### src/rtl/nav_pkg.sv
// Shared definitions for the maze navigation path: heading codes, FSM states
// and the rotation helpers used by navegacao, the advance stage and benches.
package nav_pkg;

  localparam logic [2:0] RUMO_N = 3'b001;
  localparam logic [2:0] RUMO_O = 3'b010;
  localparam logic [2:0] RUMO_L = 3'b011;
  localparam logic [2:0] RUMO_S = 3'b100;

  typedef enum logic [2:0] {
    PARADO   = 3'd0,
    DECIDIR  = 3'd1,
    GIRA_ESQ = 3'd2,
    GIRA_DIR = 3'd3,
    AVANCA   = 3'd4,
    PRESO    = 3'd5
  } estado_t;

  // Counter-clockwise quarter turn; any illegal code recovers to north.
  function automatic logic [2:0] rot_esq(input logic [2:0] rumo);
    case (rumo)
      RUMO_N:  rot_esq = RUMO_O;
      RUMO_O:  rot_esq = RUMO_S;
      RUMO_S:  rot_esq = RUMO_L;
      RUMO_L:  rot_esq = RUMO_N;
      default: rot_esq = RUMO_N;
    endcase
  endfunction

  // Clockwise quarter turn; any illegal code recovers to north.
  function automatic logic [2:0] rot_dir(input logic [2:0] rumo);
    case (rumo)
      RUMO_N:  rot_dir = RUMO_L;
      RUMO_L:  rot_dir = RUMO_S;
      RUMO_S:  rot_dir = RUMO_O;
      RUMO_O:  rot_dir = RUMO_N;
      default: rot_dir = RUMO_N;
    endcase
  endfunction

endpackage

### src/rtl/navegacao_contador_giros.sv
// Trap counter: counts right turns since the last advance and flags when the
// count sits at TRAP_TURNS. Only instantiated when NAV_TRAP_DETECT_EN is defined.
module contador_giros #(
  parameter int TRAP_TURNS = 4
) (
  input  logic clock,
  input  logic reset,
  input  logic inc,
  input  logic clr,
  output logic terminal
);

  logic [2:0] count;

  // Clear wins over increment so an advance always restarts the run of turns.
  always_ff @(posedge clock or posedge reset) begin
    if (reset) begin
      count <= 3'd0;
    end else if (clr) begin
      count <= 3'd0;
    end else if (inc) begin
      count <= count + 3'd1;
    end
  end

  assign terminal = (count == 3'(TRAP_TURNS));

endmodule

### src/rtl/navegacao.sv
// Left-hand wall-following navigation FSM for the maze robot.
// Optional trap detection is built when NAV_TRAP_DETECT_EN is defined.
module navegacao
  import nav_pkg::*;
#(
  parameter int TRAP_TURNS = 4
) (
  input  logic       clock,
  input  logic       reset,
  input  logic       enable,
  input  logic       head,
  input  logic       left,
  output logic [2:0] orientacao,
  output logic       avancar,
  output logic       girar,
  output logic       preso
);

  if (TRAP_TURNS < 2 || TRAP_TURNS > 7) begin : g_param_check
    $error("navegacao: TRAP_TURNS must be in 2..7");
  end

  estado_t state;
  logic    virou_esq;
  logic    querEsq;
  logic    entraDir;
  logic    entraAvanca;
  logic    presoHit;

  // Decisions taken in DECIDIR, shared by the FSM and the trap counter.
  assign querEsq     = !left && !virou_esq;
  assign entraDir    = (state == DECIDIR) && enable && !querEsq && head;
  assign entraAvanca = (state == DECIDIR) && enable && !querEsq && !head;

`ifdef NAV_TRAP_DETECT_EN
  contador_giros #(
    .TRAP_TURNS (TRAP_TURNS)
  ) u_contador (
    .clock    (clock),
    .reset    (reset),
    .inc      (entraDir),
    .clr      (entraAvanca),
    .terminal (presoHit)
  );
`else
  assign presoHit = 1'b0;
`endif

  // Action states last one cycle and ignore enable; only DECIDIR can park.
  always_ff @(posedge clock or posedge reset) begin
    if (reset) begin
      state      <= PARADO;
      orientacao <= RUMO_N;
      virou_esq  <= 1'b0;
    end else begin
      case (state)
        PARADO: begin
          if (enable) state <= DECIDIR;
        end
        DECIDIR: begin
          if (!enable) begin
            state <= PARADO;
          end else if (querEsq) begin
            state      <= GIRA_ESQ;
            orientacao <= rot_esq(orientacao);
            virou_esq  <= 1'b1;
          end else if (!head) begin
            state     <= AVANCA;
            virou_esq <= 1'b0;
          end else begin
            state      <= GIRA_DIR;
            orientacao <= rot_dir(orientacao);
          end
        end
        GIRA_ESQ: state <= DECIDIR;
        AVANCA:   state <= DECIDIR;
        GIRA_DIR: state <= presoHit ? PRESO : DECIDIR;
        PRESO:    state <= PRESO;
        default:  state <= PARADO;
      endcase
    end
  end

  assign avancar = (state == AVANCA);
  assign girar   = (state == GIRA_ESQ) || (state == GIRA_DIR);

`ifdef NAV_TRAP_DETECT_EN
  assign preso = (state == PRESO);
`else
  assign preso = 1'b0;
`endif

endmodule

### config.mk
export PLATFORM = asap7
export DESIGN_NAME = navegacao
export DESIGN_NICKNAME = d
export VERILOG_FILES = /design/src/rtl/nav_pkg.sv /design/src/rtl/navegacao_contador_giros.sv /design/src/rtl/navegacao.sv
export SDC_FILE = /design/constraint.sdc
export NUM_CORES = 1
export LEC_CHECK = 0
export ABC_AREA = 1
export ABC_CLOCK_PERIOD_IN_PS = 330
export CAP_MARGIN = 0
export CORE_AREA = 1 1 5.3 5.5
export CORNER = WC
export CTS_BUF_LIST = BUFx4_ASAP7_75t_R BUFx8_ASAP7_75t_R
export DETAILED_ROUTE_END_ITERATION = 8
export DIE_AREA = 0 0 6.3 6.5
export DONT_BUFFER_PORTS = 1
export HOLD_SLACK_MARGIN = 6.0
export SYNTH_ARGS = -nofsm -noshare
export SYNTH_HDL_FRONTEND = slang
export SYNTH_SLANG_ARGS = --single-unit
### constraint.sdc
# times in ps, capacitances in fF
create_clock -name clock -period 330 [get_ports clock]
set_input_delay 66 -clock clock [delete_from_list [all_inputs] [get_ports clock]]
set_output_delay 66 -clock clock [all_outputs]
set_load 0.5 [all_outputs]
==> summary.md <==
| Metric | Value |
|---|---|
| Worst slew pin tran | `98.22 ps` |
| Total gr overflow | `0` |
| Die W | `between 6 and 7 um` |
| Util after Layout | `52.06%` |
| Global-route wire length before repair | `212 um` |
| Placed Instances | `100` |
| CP Class | `flop to primary output` |
| Antenna viol nets, final | `0` |
| RSZ-0062 raised after global routing | `no` |
| Post-Syn Area | `between 7 and 8 um^2` |
| Primary FF master, synth | `DFFASRHQNx1` |
| Distinct cells, synth | `21` |
| Share of the yosys chip area belonging to registers | `about 33%` |
| Clock transition at the registers of the reported paths | `19 ps` |
| Period minus WS final | `between 300 and 400 ps` |
| Worst VDD drop | `4.197 mV` |
| DRC | `0` |
| PnR worst setup slack | `about 15 ps` |
| Final Setup Violations | `0` |
| Inserted Diodes | `0` |
| CTS buffer count | `3` |
| Drt total wl | `around 120 um` |
| CTS sink count | `7` |
| M2 wire length | `between 50 and 60 um` |
| # port buffers | `0` |
| Top Ports | `11` |
| Syn-to-layout area delta | `20.95%` |
| Fin Setup TNS | `0 ps` |
| Crit. End Element | `primary output` |
| Syn Area/Cell | `0.1259 um^2` |
| Pleak | `approximately 83 nW` |
| Die Height | `6.500 um` |
| Worst setup SP type | `flop` |
| R2r setup slk | `41 ps` |
| Pwr dens | `13,780 nW/um^2` |
| Clock Skew | `about 1.4 ps` |
| First DRT Iteration DRCs | `1` |
| Non-filler cells, final | `106` |
| CTS tree | `done` |
| Post-CTS sizing | `0` |
| Vias in the first global route | `~500` |
| Die ar. | `around 41 um^2` |
| Routed length per placed instance | `between 1 and 1.5 um` |
| Worst Hold Class | `input pin to flop` |
| Share of cells above drive strength 1 | `29.73%` |
| Final Cycle Share | `95.45%` |
| Largest net degree at the start of global routing | `8` |
| DR pass1 iterations | `3` |
| Fin area | `9.594 um^2` |
| Worst Path Required | `264 ps` |
| Wire length on M3 | `about 52 um` |
| Gr usage total | `4.125%` |
| Worst-Skew Late Latency | `around 65 ps` |
| Post-synth top area cell | `DFFASRHQNx1` |
| Final net count | `80` |
| DR vias | `roughly 490` |
| Max-cap violation count | `0` |
| Yosys reg bits | `7` |
| Rel. slew slack | `69.31%` |
| Worst EP arrival | `249 ps` |
| HPWL Detailed | `just under 100 um` |
| Share of the synthesized area in the top cell type | `between 30% and 40%` |
| Min Hold Slack | `5.917 ps` |
| GP Congestion | `0.4623` |
| Pre-CTS setup slack | `around 39 ps` |
| Core footprint | `18.43 um^2` |
| Fmax | `around 3.2 GHz` |
| Total power after layout | `0.1322 mW` |
| Ys async rst share | `100.0%` |
| CTS root buf | `BUFx4` |
| Cell Rows | `16` |
| Yosys warns | `1` |
| DP Area | `9.040 um^2` |
| Top-count cell post-synth | `OAI21x1` |
| Initial Util | `43.04%` |
| Status | `complete, no violations` |
| Final hold vios | `0` |
| H-tree depth | `1` |
| Synth top cells by count | `9 x OAI21x1, 7 x DFFASRHQNx1, 7 x INVx1, 7 x NAND2x1` |
| Synth Instances | `63` |
| Max-slew violations | `0` |
| Worst Path Max Fanout | `5` |
| Top post-synthesis cells by area | `DFFASRHQNx1 33%, OAI21x1 13%, NAND2x1 7.7%` |
| Clock buffer depth | `2` |
| DR WL M4 | `7 um` |
| Via density | `4.575` |
registers in the layout, summed over array words and instances, names as in the netlist:
signal,flops
virou_esq,1
orientacao,3
state,3
final cells by class:
cell class                 count  area [um^2]
tie                            8       0.3499
fill                         124        8.835
inverter                      14       0.7582
tap                           32       0.9331
multi-input combinational     38        4.272
timing repair buffer           3       0.2187
clock buffer                   4       0.4082
sequential                     7        2.654
repair_timing:
action,in CTS,in global routing
setup endpoints to repair,0,1
setup buffers,0,1
endpoints found under the hold margin,6,0
hold buffers,1,0
kinds of logic (layout without fill, tap and decap cells):
group | count (synthesis) | in the layout | synth area share, %
AO/OA/AOI/OAI | 11 | 11 | 15.81
buffers and inverters | 16 | 21 | 11.58
flip-flops | 7 | 7 | 33.46
other | 2 | 8 | 1.103
AND/OR/NAND/NOR | 27 | 27 | 38.05
layout by cell type (no fill, tap or decap), types with 2 or more instances in the layout:
cell and n:
TIEHIx1 7, BUFx2 3, INVx2 5, BUFx4 4, INVx1 7, AND3x1 4
NOR3x1 3, OAI21x1 9, DFFASRHQNx1 7, AND2x2 3, NAND2x2 2, NOR2x1 5
NAND2x1 7
final timing paths:
check | start | to | depth (start not counted)
worst max-delay path | state[1] | avancar | 2
worst min-delay path | head | virou_esq | 2
worst max register to register | orientacao[0] | orientacao[0] | 5
worst min register to register | virou_esq | virou_esq | 1
max in group asynchronous | reset | orientacao[0] | 2
min in group asynchronous | reset | virou_esq | 2
routing by layer:
| layer | vias up | GRT usage [%] | part of all wire, % |
|---|---|---|---|
| M7 | - | 0 | 0 |
| M6 | 0 | 0 | 0 |
| M5 | 0 | 1.586 | 5.1 |
| M4 | 10 | 2.000 | 6.0 |
| M3 | 14 | 7.445 | 44 |
| M2 | 259 | 9.273 | 44 |
| M1 | 202 | - | - |
worst max-delay path: stages, from the launching register on:
cell and delay (ps):
DFFASRHQNx1 97, BUFx2 48, AND3x1 39
power breakdown:
| part | leakage, nW | total, mW | internal [mW] | switching, mW |
|---|---|---|---|---|
| Combinational | 61.3 | 0.0659 | 0.0268 | 0.0390 |
| Clock | 6.60 | 0.0240 | 0.0169 | 0.00719 |
| Sequential | 15.3 | 0.0423 | 0.0299 | 0.0123 |
| Total | 83.2 | 0.132 | 0.0736 | 0.0586 |
(Power assumes the default switching activity.)
